`config.mk`:
```
export PLATFORM = asap7
export DESIGN_NAME = logic_eval_pipe
export DESIGN_NICKNAME = d
export VERILOG_FILES = /design/src/rtl/logic_eval_pipe.sv
export SDC_FILE = /design/constraint.sdc
export NUM_CORES = 1
export LEC_CHECK = 0
export BUFFER_PORTS_ARGS = -buffer_cell BUFx2_ASAP7_75t_R
export CORE_UTILIZATION = 45
export CORNER = BC
export DETAILED_ROUTE_END_ITERATION = 12
export PLACE_DENSITY_LB_ADDON = 0.2
export SETUP_SLACK_MARGIN = 20.0
export SLEW_MARGIN = 0
export SYNTH_ARGS = -nofsm -noshare
export SYNTH_HDL_FRONTEND = slang
export SYNTH_SLANG_ARGS = --single-unit
```
`constraint.sdc`:
```
# times in ps, capacitances in fF
create_clock -name clk -period 142 [get_ports clk]
set_input_delay 28.4 -clock clk [delete_from_list [all_inputs] [get_ports clk]]
set_output_delay 28.4 -clock clk [all_outputs]
set_load 2 [all_outputs]
```
`src/rtl/logic_eval_pipe.sv`:
```
// Two-stage elastic pipeline evaluating the x/y logic function set bitwise over WIDTH-bit operands.
// Optional statistics counters are built only when the STATS_EN macro is defined.
module logic_eval_pipe #(
  parameter int unsigned WIDTH = 8,
  parameter int unsigned CNT_W = 16,
  parameter int unsigned X1_W  = 16
) (
  input  logic             clk,
  input  logic             rst_n,
  input  logic             in_valid,
  output logic             in_ready,
  input  logic [WIDTH-1:0] a,
  input  logic [WIDTH-1:0] b,
  input  logic [WIDTH-1:0] c,
  input  logic [1:0]       mode,
  output logic             out_valid,
  input  logic             out_ready,
  output logic [WIDTH-1:0] x,
  output logic [WIDTH-1:0] y,
  input  logic             stats_clr,
  output logic [CNT_W-1:0] txn_cnt,
  output logic [X1_W-1:0]  x_ones
);

  logic             s1_v_q, s2_v_q;
  logic [WIDTH-1:0] s1_a_q, s1_b_q, s1_c_q;
  logic [1:0]       s1_mode_q;
  logic [WIDTH-1:0] s2_x_q, s2_y_q;
  logic [WIDTH-1:0] f_x, f_y;
  logic             s1_rdy, s2_rdy;

  // Backward ready path is purely combinational so a full pipe still moves every cycle.
  assign s2_rdy   = ~s2_v_q | out_ready;
  assign s1_rdy   = ~s1_v_q | s2_rdy;
  assign in_ready = s1_rdy;

  always_comb begin
    f_x = '0;
    f_y = '0;
    unique case (s1_mode_q)
      2'b00: begin
        f_x = ~s1_c_q ^ (s1_a_q | s1_b_q);
        f_y = s1_a_q & s1_b_q;
      end
      2'b01: begin
        f_x = s1_c_q ^ (s1_a_q | s1_b_q);
        f_y = s1_a_q & s1_b_q;
      end
      2'b10: begin
        f_x = ~s1_c_q ^ (s1_a_q & s1_b_q);
        f_y = s1_a_q | s1_b_q;
      end
      2'b11: begin
        f_x = s1_a_q;
        f_y = s1_b_q;
      end
    endcase
  end

  always_ff @(posedge clk or negedge rst_n) begin
    if (!rst_n) begin
      s1_v_q    <= 1'b0;
      s1_a_q    <= '0;
      s1_b_q    <= '0;
      s1_c_q    <= '0;
      s1_mode_q <= '0;
    end else if (s1_rdy) begin
      s1_v_q <= in_valid;
      if (in_valid) begin
        s1_a_q    <= a;
        s1_b_q    <= b;
        s1_c_q    <= c;
        s1_mode_q <= mode;
      end
    end
  end

  always_ff @(posedge clk or negedge rst_n) begin
    if (!rst_n) begin
      s2_v_q <= 1'b0;
      s2_x_q <= '0;
      s2_y_q <= '0;
    end else if (s2_rdy) begin
      s2_v_q <= s1_v_q;
      if (s1_v_q) begin
        s2_x_q <= f_x;
        s2_y_q <= f_y;
      end
    end
  end

  assign out_valid = s2_v_q;
  assign x         = s2_x_q;
  assign y         = s2_y_q;

`ifdef STATS_EN
  localparam int unsigned PopW = $clog2(WIDTH + 1);
  localparam int unsigned SumW = ((X1_W > PopW) ? X1_W : PopW) + 1;

  logic             out_fire;
  logic [PopW-1:0]  x_pop;
  logic [SumW-1:0]  ones_sum;
  logic [CNT_W-1:0] cnt_q, cnt_d;
  logic [X1_W-1:0]  ones_q, ones_d;

  assign out_fire = s2_v_q & out_ready;

  always_comb begin
    x_pop = '0;
    for (int unsigned i = 0; i < WIDTH; i++) begin
      x_pop = x_pop + PopW'(s2_x_q[i]);
    end
    ones_sum = SumW'(ones_q) + SumW'(x_pop);
  end

  // Clear takes priority over a coincident transfer; that transfer is dropped from the stats.
  always_comb begin
    cnt_d  = cnt_q;
    ones_d = ones_q;
    if (stats_clr) begin
      cnt_d  = '0;
      ones_d = '0;
    end else if (out_fire) begin
      cnt_d  = cnt_q + CNT_W'(1);
      ones_d = ((ones_sum >> X1_W) != '0) ? '1 : X1_W'(ones_sum);
    end
  end

  always_ff @(posedge clk or negedge rst_n) begin
    if (!rst_n) begin
      cnt_q  <= '0;
      ones_q <= '0;
    end else begin
      cnt_q  <= cnt_d;
      ones_q <= ones_d;
    end
  end

  assign txn_cnt = cnt_q;
  assign x_ones  = ones_q;
`else
  logic unused_stats_clr;
  assign unused_stats_clr = stats_clr;
  assign txn_cnt          = '0;
  assign x_ones           = '0;
`endif

endmodule

```
* Word-level counts from Yosys, hierarchy flattened
Index checks and enable logic that the tools add are counted.
Storage, ports and cells: word-level logic and storage cells 27, output and inout port bits 50, input port bits 31, register bits after elaboration 44
Cells by class: bitwise operators 10, reductions and logical operators 4, equality and inequality tests 3, mux-type cells 2
Operators by type and width (number):
- $pmux 8 s4 | 1
- $pmux 8 s3 | 1
- $xor 8x8->8 | 3
- $and 8x8->8 | 1
- $not 8->8 | 1
- $or 8x8->8 | 1
- $eq 2x2->1 const B | 2
- $reduce_and 2->1 | 2
- $eq 2x1->1 const B | 1
- $logic_not 2->1 | 1
- $not 1->1 | 2
- $or 1x1->1 | 2
- $reduce_or 2->1 | 1

* Depth between registers and ports, before layout
Gate-level depths: netlist of the first run.
word-level depth 4, gate-level depth with buffers 5, depth with buffers taken out 4

* Worst setup path before layout of the first run
No wires, ideal clock.
path type flip-flop to flip-flop, start point register s2_v_q, in the netlist out_valid, end point register s2_x_q[0], in the netlist x[0], path slack -7.1 ps, data required time 127.3 ps, buffers on the path 1, arrival time 134.4 ps, period minus slack after synthesis 149.1 ps, cell stages (with the launch flop) 6, setup time 14.7 ps, cells stage by stage DFFASRHQNx1 -> NOR2x1 -> OR2x2 -> BUFx3 -> NAND2x1 -> OA31x2
On the way: word-level cells in the longest chain between the ends 3
RTL lines:
- start: declaration | line 25 | logic s1_v_q, s2_v_q;
- start signal: assignment | line 84 | s2_v_q <= s1_v_q;
- $not 1->1 | line 33 | assign s2_rdy = ~s2_v_q | out_ready;
- $or 1x1->1 | line 33
- $reduce_and 2->1 (no source line)
- end signal: assignment | line 81 | s2_x_q <= '0;
- end signal: assignment | line 86 | s2_x_q <= f_x;
- end: declaration | line 28 | logic [WIDTH-1:0] s2_x_q, s2_y_q;
No other way between the ends. A chain may end at the register's enable or synchronous reset.

* Worst setup path after layout of the first run
start point register s2_v_q, in the netlist out_valid, end point register s1_mode_q[1]
On the way: word-level cells in the longest chain between the ends 4
RTL lines:
- $not 1->1 | line 33
- $or 1x1->1 | line 33
- $or 1x1->1 | line 34 | assign s1_rdy = ~s1_v_q | s2_rdy;
- $reduce_and 2->1 (no source line)
- end signal: assignment | line 73 | s1_mode_q <= mode;
- end: declaration | line 27 | logic [1:0] s1_mode_q;
No other way between the ends.

==> results of run 1 <==
-- state kept, by name, summed over array words and instances (netlist names) --
signal and count:
y 8, s1_v_q 1, out_valid 1, x 8
s1_a_q 8, s1_b_q 8, s1_mode_q 2, s1_c_q 8
-- critical path: stages (launching register included) --
cell         delay (ps)
DFFASRHQNx1          52
OR3x2                28
BUFx3                15
AND2x4               18
BUFx6f               18
NOR2x1                8
AO21x2               12
-- stage by stage --
| step | cell area, sq um | cells |
|---|---|---|
| floorplan | 43.4 | 355 |
| global placement | 50.7 | 485 |
| global route | 58.2 | 552 |
| finish | 58.2 | 552 |
| detailed placement | 50.7 | 485 |
| CTS | 56.1 | 541 |
-- logic make-up after synthesis --
logic type	share of synthesized area
AO/OA/AOI/OAI	0.223
other	0.00219
AND/OR/NAND/NOR	0.160
buffers and inverters	0.138
flip-flops	0.418
adder cells (fa/ha/maj)	0.0263
XOR/XNOR	0.0322
-- area by class of cell --
type	count	area [sq um]
clock buffer	5	0.365
inverter	44	2.03
clock inverter	2	0.146
tap	68	1.98
timing repair buffer	163	14.8
fill	486	27.6
tie	76	3.32
multi-input combinational	150	18.9
sequential	44	16.7
-- timing repair --
action / CTS / global route
hold buffers: 27 / 1
setup endpoints to repair: 60 / 60
pin swaps: 1 / 2
resized for setup: 32 / 20
cloned: 3 / 3
hold endpoints to repair: 41 / 1
setup buffers: 19 / 7
-- layout by cell type, fill, tap and decap left out, types with 2 or more instances in the layout --
cell type and n:
AND2x4 2, MAJx2 8, NAND2x2 4, NOR3x1 8, XNOR2x2 8, BUFx3 86, BUFx2 65, TIELOx1 32
AOI221x1 8, BUFx6f 11, AND3x1 8, OR2x2 2, AND2x2 9, OA31x2 8, DFFASRHQNx1 44, BUFx12f 4
BUFx4f 2, NOR2x1 15, AO221x1 8, INVx3 2, INVx4 2, AOI21x1 8, NAND2x1 4, INVx1 41
AO21x1 11, AO21x2 24, NOR2x2 13, TIEHIx1 44
-- power groups by stage --
stage / sequential, mW / combinational [mW] / clock (mW)
3_3_place_gp: 0.599 / 0.697 / 0
5_1_grt: 0.587 / 0.929 / 0.229
2_1_floorplan: 0.592 / 0.509 / 0
4_1_cts: 0.578 / 0.849 / 0.215
3_5_place_dp: 0.600 / 0.705 / 0
6_report: 0.581 / 0.889 / 0.210
-- layer usage --
layer	wire length [um]	up-vias	global-route usage
M7	0	-	0
M6	0	0	0
M5	27	0	0.0218
M4	57	32	0.0261
M3	335	127	0.129
M2	306	1537	0.161
M1	-	1216	-
-- cells in the mapped netlist (5+ instances only) --
library cell / number / area share
AOI21x1: 8 / 0.023
DFFASRHQNx1: 44 / 0.42
BUFx2: 33 / 0.060
BUFx3: 5 / 0.011
AND2x2: 8 / 0.018
AO221x1: 8 / 0.029
MAJx2: 8 / 0.026
AND3x1: 8 / 0.018
OA31x2: 8 / 0.044
XNOR2x2: 8 / 0.032
NOR3x1: 8 / 0.032
AOI221x1: 8 / 0.041
AO21x1: 11 / 0.024
INVx1: 42 / 0.046
NOR2x1: 28 / 0.061
NAND2x1: 8 / 0.018
AO21x2: 24 / 0.061
-- path summary, 6_finish.rpt --
check / slack (ps) / startpoint / end / cells past startpoint
worst min-delay path: 8 / rst_n / s1_c_q[6] / 3
min in group clk: 9 / c[0] / s1_c_q[0] / 3
worst max register to register: -25 / out_valid / s1_mode_q[1] / 6
max in group asynchronous: 112 / rst_n / x[1] / 3
worst max-delay path: -25 / out_valid / s1_mode_q[1] / 6
worst min register to register: 49 / y[6] / y[6] / 2
==> out/results.tsv, run 1 <==
metric	value	unit
Core Area	85.8	sq um
Post-Route WL	726	um
ANT cells	0	
CTS buffer count	5	
drt first pass iters	3	
worst path required time	169	ps
Fin. Hold Viols	0	
Clk pin slew, worst setup/hold paths	31	ps
Tightest Pin Transition	59.8	ps
Initial Util	0.465	
WL per Instance	1.32	um
Synth cell types	26	
Post-Place Setup Slack	-19.4	ps
die area	130	sq um
Placement Rows	34	
clk_skew	4.08	ps
Root Driver	BUFx2	
Clock Tree Buf Depth	2	
Gate Count Post-Synth	281	
number of warning messages in the yosys log	1	
Power per Cell Area	28900	nW/um^2
Max VDD drop	0.00850	V
total track usage	0.0687	
Worst EP arrival	195	ps
worst-path fanout max	6	
vias in the first global route	2809	
1st-iter DRT viols	80	
DRC viols	0	
post-route ant nets	0	
Port Buf Inserts	47	
Switching Fraction	0.355	
fin util	0.679	
RSZ-0062 raised after global routing	yes	
HPWL after detailed placement	536	um
failing checks	setup timing	
crit path capture type	flip-flop	
sw power	0.597	mW
vias	2912	
clock power share	0.125	
layout cell share with drive strength beyond 1	0.523	
final max-slew violation count	0	
Peak Freq	5970	MHz
first-pass GRT wire length	1220	um
ys async rst share	1.00	
Clk Latency, worst-skew pair	40	ps
Max Cap Viol	0	
Post-Syn Area	39.9	sq um
Die H	11.4	um
outcome	finished, violations left	
Final WS setup	-25.5	ps
Crit Path Category	flip-flop to flip-flop	
Hold WS	8.23	ps
largest net degree at the start of global routing	45	
vias per cell	5.28	
routability cong.	0.523	
final global-route overflow total	0	
Reg power frac	0.346	
P_leak	29.2	nW
Final setup violation count	44	
Final Critical Period	167	ps
I/O Pins	81	
clock sink count	44	
Synth Area per Inst	0.142	sq um
Slew HR	0.813	
Startpoint Class	flip-flop	
Combinational Power Share	0.529	
CTS tree	done	
TNS Setup	-798	ps
# H-tree levels	2	
Most used DFF post-synth	DFFASRHQNx1	
Power, Total	1.68	mW
Seq/Total Area, Yosys	0.418	
Yosys reg bits	44	
HP Class	primary input to async pin	
Area Growth Syn to Fin	45.8	%
Die W	11.4	um
Nets	515	
cell-internal power	1.08	mW
Period Utilization, post-route	1.18	
(Power assumes the default switching activity.)
==> run 2, diff against run 1 <==
--- a/config.mk
+++ b/config.mk
@@ -9,9 +9,11 @@
 export CORE_UTILIZATION = 45
 export CORNER = BC
 export DETAILED_ROUTE_END_ITERATION = 12
-export PLACE_DENSITY_LB_ADDON = 0.2
+export GPL_ROUTABILITY_DRIVEN = 0
+export PLACE_DENSITY = 0.73
 export SETUP_SLACK_MARGIN = 20.0
 export SLEW_MARGIN = 0
 export SYNTH_ARGS = -nofsm -noshare
 export SYNTH_HDL_FRONTEND = slang
 export SYNTH_SLANG_ARGS = --single-unit
+export TNS_END_PERCENT = 1
==> out/results.tsv, run 2 (synthesis gave the netlist of run 1 again) <==
metric	value	unit
Peak Freq	6040	MHz
crit path capture type	primary output	
Crit Path Category	flip-flop to primary output	
total track usage	0.0672	
vias	2695	
Port Buf Inserts	47	
Period Utilization, post-route	1.17	
Placement Rows	34	
clock sink count	44	
CTS tree	done	
Nets	476	
Max Cap Viol	0	
outcome	finished, violations left	
I/O Pins	81	
Post-Place Setup Slack	-10.6	ps
CTS buffer count	5	
first-pass GRT wire length	1190	um
vias in the first global route	2690	
filler cell count	455	
register area	16.7	sq um
HP Class	primary input to async pin	
Die W	11.4	um
Hold WS	6.37	ps
layout cell share with drive strength beyond 1	0.444	
Tightest Pin Transition	59.7	ps
Clock Tree Buf Depth	2	
Area Growth Syn to Fin	33.0	%
largest net degree at the start of global routing	45	
area of the multi-input gates	17.7	sq um
Die H	11.4	um
Initial Util	0.465	
Clk Latency, worst-skew pair	42	ps
post-route ant nets	0	
final max-slew violation count	0	
Area after DPL	49.9	sq um
final global-route overflow total	0	
Final WS setup	-23.5	ps
RSZ-0062 raised after global routing	yes	
P_leak	24.6	nW
Slew HR	0.813	
Final setup violation count	56	
drt first pass iters	4	
TNS Setup	-707	ps
worst path required time	114	ps
Core Area	85.8	sq um
most frequent cells in the layout	BUFx2 (63), BUFx3 (59), DFFASRHQNx1 (44), TIEHIx1 (44), INVx1 (42)	
Power per Cell Area	29100	nW/um^2
worst-path fanout max	3	
WL per Instance	1.32	um
final instance area	53.1	sq um
die area	130	sq um
Startpoint Class	flip-flop	
DRC viols	0	
commonest non-fill, non-tap cell in the layout	BUFx2	
ANT cells	0	
HPWL after detailed placement	528	um
Clk pin slew, worst setup/hold paths	32	ps
M2 Wirelength	279	um
Final Critical Period	166	ps
vias per cell	5.24	
clk_skew	4.03	ps
# H-tree levels	2	
M3 Wirelength	317	um
1st-iter DRT viols	76	
Max VDD drop	0.00804	V
M4 wire len	51	um
failing checks	setup timing	
Post-Route WL	679	um
Fin. Hold Viols	0	
Root Driver	BUFx2	
fin util	0.619	
Worst EP arrival	137	ps
==> run 2: changes by cell type in the layout (fill, tap and decap cells not counted), moves of 2 or more <==
cell,change
BUFx4f,-2
INVx3,-2
BUFx3,-27
BUFx12f,-4
NAND2x2,-4
NAND2x1,+4
NOR2x1,+12
NOR2x2,-12
BUFx2,-2
==> run 2: power breakdown <==
| part | total [mW] | internal (mW) | switching [mW] | leakage, nW |
|---|---|---|---|---|
| sequential | 0.589 | 0.513 | 0.0763 | 5.18 |
| combinational | 0.726 | 0.404 | 0.322 | 19.1 |
| clock | 0.229 | 0.0682 | 0.161 | 0.408 |
| total | 1.54 | 0.985 | 0.558 | 24.6 |
==> run 2: worst paths after layout <==
| check | startpoint | end | slack, ps | depth (start not counted) |
|---|---|---|---|---|
| max | out_valid | in_ready | -24 | 2 |
| min | rst_n | s1_c_q[3] | 6 | 3 |
| max reg2reg | out_valid | s1_b_q[7] | -23 | 6 |
| min reg2reg | y[2] | y[2] | 40 | 1 |
| max in group asynchronous | rst_n | x[7] | 114 | 3 |
| min in group clk | c[0] | s1_c_q[0] | 8 | 3 |
==> run 2: routing by layer <==
metal | share of wire | vias to the layer above | track usage
M5 | 0.046 | 0 | 0.0252
M3 | 0.47 | 131 | 0.128
M4 | 0.075 | 34 | 0.0249
M1 | - | 1137 | -
M2 | 0.41 | 1393 | 0.153
M6 | 0 | 0 | 0
M7 | 0 | - | 0
==> run 2: layout make-up <==
class,count,area share
multi-input combinational,148,0.333
sequential,44,0.314
timing repair buffer,126,0.203
tie,76,0.0627
inverter,44,0.0374
tap,68,0.0374
clock buffer,6,0.00824
clock inverter,2,0.00357
==> run 2: timing repair <==
| action | CTS | global route |
|---|---|---|
| gates resized for setup | 18 | 2 |
| setup buffers | 1 | 0 |
| gates cloned | 0 | 0 |
| hold buffers | 28 | 0 |
| pin swaps | 1 | 1 |
| endpoints found under the hold margin | 53 | 0 |
| endpoints found under the setup margin | 60 | 60 |
==> run 2: stage by stage <==
step,total power [mW],cells
floorplan,1.10,355
global placement,1.28,477
detailed placement,1.29,477
CTS,1.55,514
global route,1.60,514
finish,1.54,514
==> run 2: worst max-delay path, cell delays in order, from the launching register on <==
cell,delay [ps]
DFFASRHQNx1,53
OR3x2,28
BUFx3,15
==> run 3, diff against run 2 <==
==> constraint.sdc (replaced) <==
# times in ps, capacitances in fF
create_clock -name clk -period 142 [get_ports clk]
set_input_delay 14.2 -clock clk [delete_from_list [all_inputs] [get_ports clk]]
set_output_delay 14.2 -clock clk [all_outputs]
set_load 2 [all_outputs]
==> out/results.tsv, run 3 (synthesis gave the netlist of run 1 again) <==
metric	value	unit
vias	2907	
Period Utilization, post-route	1.12	
Placement Rows	34	
DRC viols	0	
outcome	finished, violations left	
Max VDD drop	0.00689	V
Clk Latency, worst-skew pair	43	ps
drt first pass iters	4	
clk_skew	5.78	ps
Port Buf Inserts	47	
Final Critical Period	159	ps
register area	16.7	sq um
Die H	11.4	um
CTS tree	done	
Die W	11.4	um
Power, Total	1.60	mW
final global-route overflow total	0	
filler cell count	451	
die area	130	sq um
vias per cell	5.29	
largest net degree at the start of global routing	21	
Startpoint Class	flip-flop	
area of the multi-input gates	17.8	sq um
Initial Util	0.465	
total track usage	0.0683	
Clock Tree Buf Depth	2	
CTS buffer count	5	
Worst EP arrival	187	ps
# H-tree levels	2	
Core Area	85.8	sq um
Slew HR	0.847	
Final WS setup	-16.6	ps
Max Cap Viol	0	
Area Growth Syn to Fin	40.6	%
Root Driver	BUFx2	
HP Class	primary input to async pin	
post-route ant nets	0	
RSZ-0062 raised after global routing	yes	
Critical-path top delay cell	DFFASRHQNx1	
crit path capture type	flip-flop	
worst-path fanout max	9	
1st-iter DRT viols	57	
worst path cell trace	NOR2x1 > OR2x6 > BUFx6f > AO221x1 > OA31x2	
fin util	0.654	
P_leak	26.8	nW
first-pass GRT wire length	1220	um
ANT cells	0	
HPWL after detailed placement	540	um
clock sink count	44	
commonest non-fill, non-tap cell in the layout	BUFx2	
layout cell share with drive strength beyond 1	0.485	
most frequent cells in the layout	BUFx2 (92), BUFx3 (65), DFFASRHQNx1 (44), TIEHIx1 (44), INVx1 (42)	
Final setup violation count	43	
worst path required time	170	ps
Tightest Pin Transition	48.8	ps
final max-slew violation count	0	
WL per Instance	1.31	um
Power per Cell Area	28500	nW/um^2
Clk pin slew, worst setup/hold paths	34	ps
vias in the first global route	2908	
failing checks	setup timing	
Peak Freq	6300	MHz
Fin. Hold Viols	0	
Crit Path Category	flip-flop to flip-flop	
Post-Route WL	719	um
I/O Pins	81	
slowest stage delay, CP	53	ps
Nets	512	
run 3: power breakdown:
| group | switching (mW) | internal (mW) | total, mW |
|---|---|---|---|
| logic | 0.331 | 0.431 | 0.762 |
| clock network | 0.160 | 0.0893 | 0.249 |
| registers | 0.0753 | 0.513 | 0.588 |
run 3: final cells by class:
| type | count | share of cell area |
|---|---|---|
| Tie cell | 76 | 0.0592 |
| Clock buffer | 6 | 0.00961 |
| Multi-Input combinational cell | 148 | 0.317 |
| Tap cell | 68 | 0.0353 |
| Clock inverter | 2 | 0.00312 |
| Inverter | 44 | 0.0353 |
| Timing Repair Buffer | 162 | 0.243 |
| Sequential cell | 44 | 0.297 |
run 3: final timing paths:
kind / from / cells past startpoint / to / slack, ps
max in group asynchronous: rst_n / 4 / s1_b_q[3] / 119
min reg2reg: y[6] / 1 / y[6] / 39
max reg2reg: out_valid / 5 / x[5] / -17
min in group clk: c[0] / 4 / s1_c_q[0] / 6
min: rst_n / 4 / s1_c_q[4] / 3
max: out_valid / 5 / x[5] / -17
run 3: per-layer routing:
layer	wire length [um]	global-route usage
M7	0	0
M6	0	0
M5	27	0.0227
M4	59	0.0231
M3	355	0.140
M2	276	0.147
run 3: what timing repair did:
action	4_1_cts	5_1_grt
setup buffers	2	3
setup endpoints to repair	60	60
cloned	0	2
hold endpoints to repair	69	0
pin swaps	0	2
hold buffers	57	0
gates resized for setup	19	6
run 3: worst max-delay path: cells and delay by family, from the launching register on:
family / cells / cell delay [ps]
simple gates: 2 / 35
flops: 1 / 53
buf+inv: 1 / 16
compound gates: 2 / 37
run 3: through the flow:
stage	worst slack (ps)	TNS (ps)	cells	hold WS, ps	instance area [sq um]
6_report	-16.6	-472	550	3.18	56.1
2_1_floorplan	-5.35	-146	355	-2.70	43.2
5_1_grt	-18.1	-626	550	1.15	56.1
3_3_place_gp	-7.85	-142	478	18.6	50.0
4_1_cts	-16.1	-393	545	0.649	55.5
3_5_place_dp	-9.68	-185	478	18.5	50.0
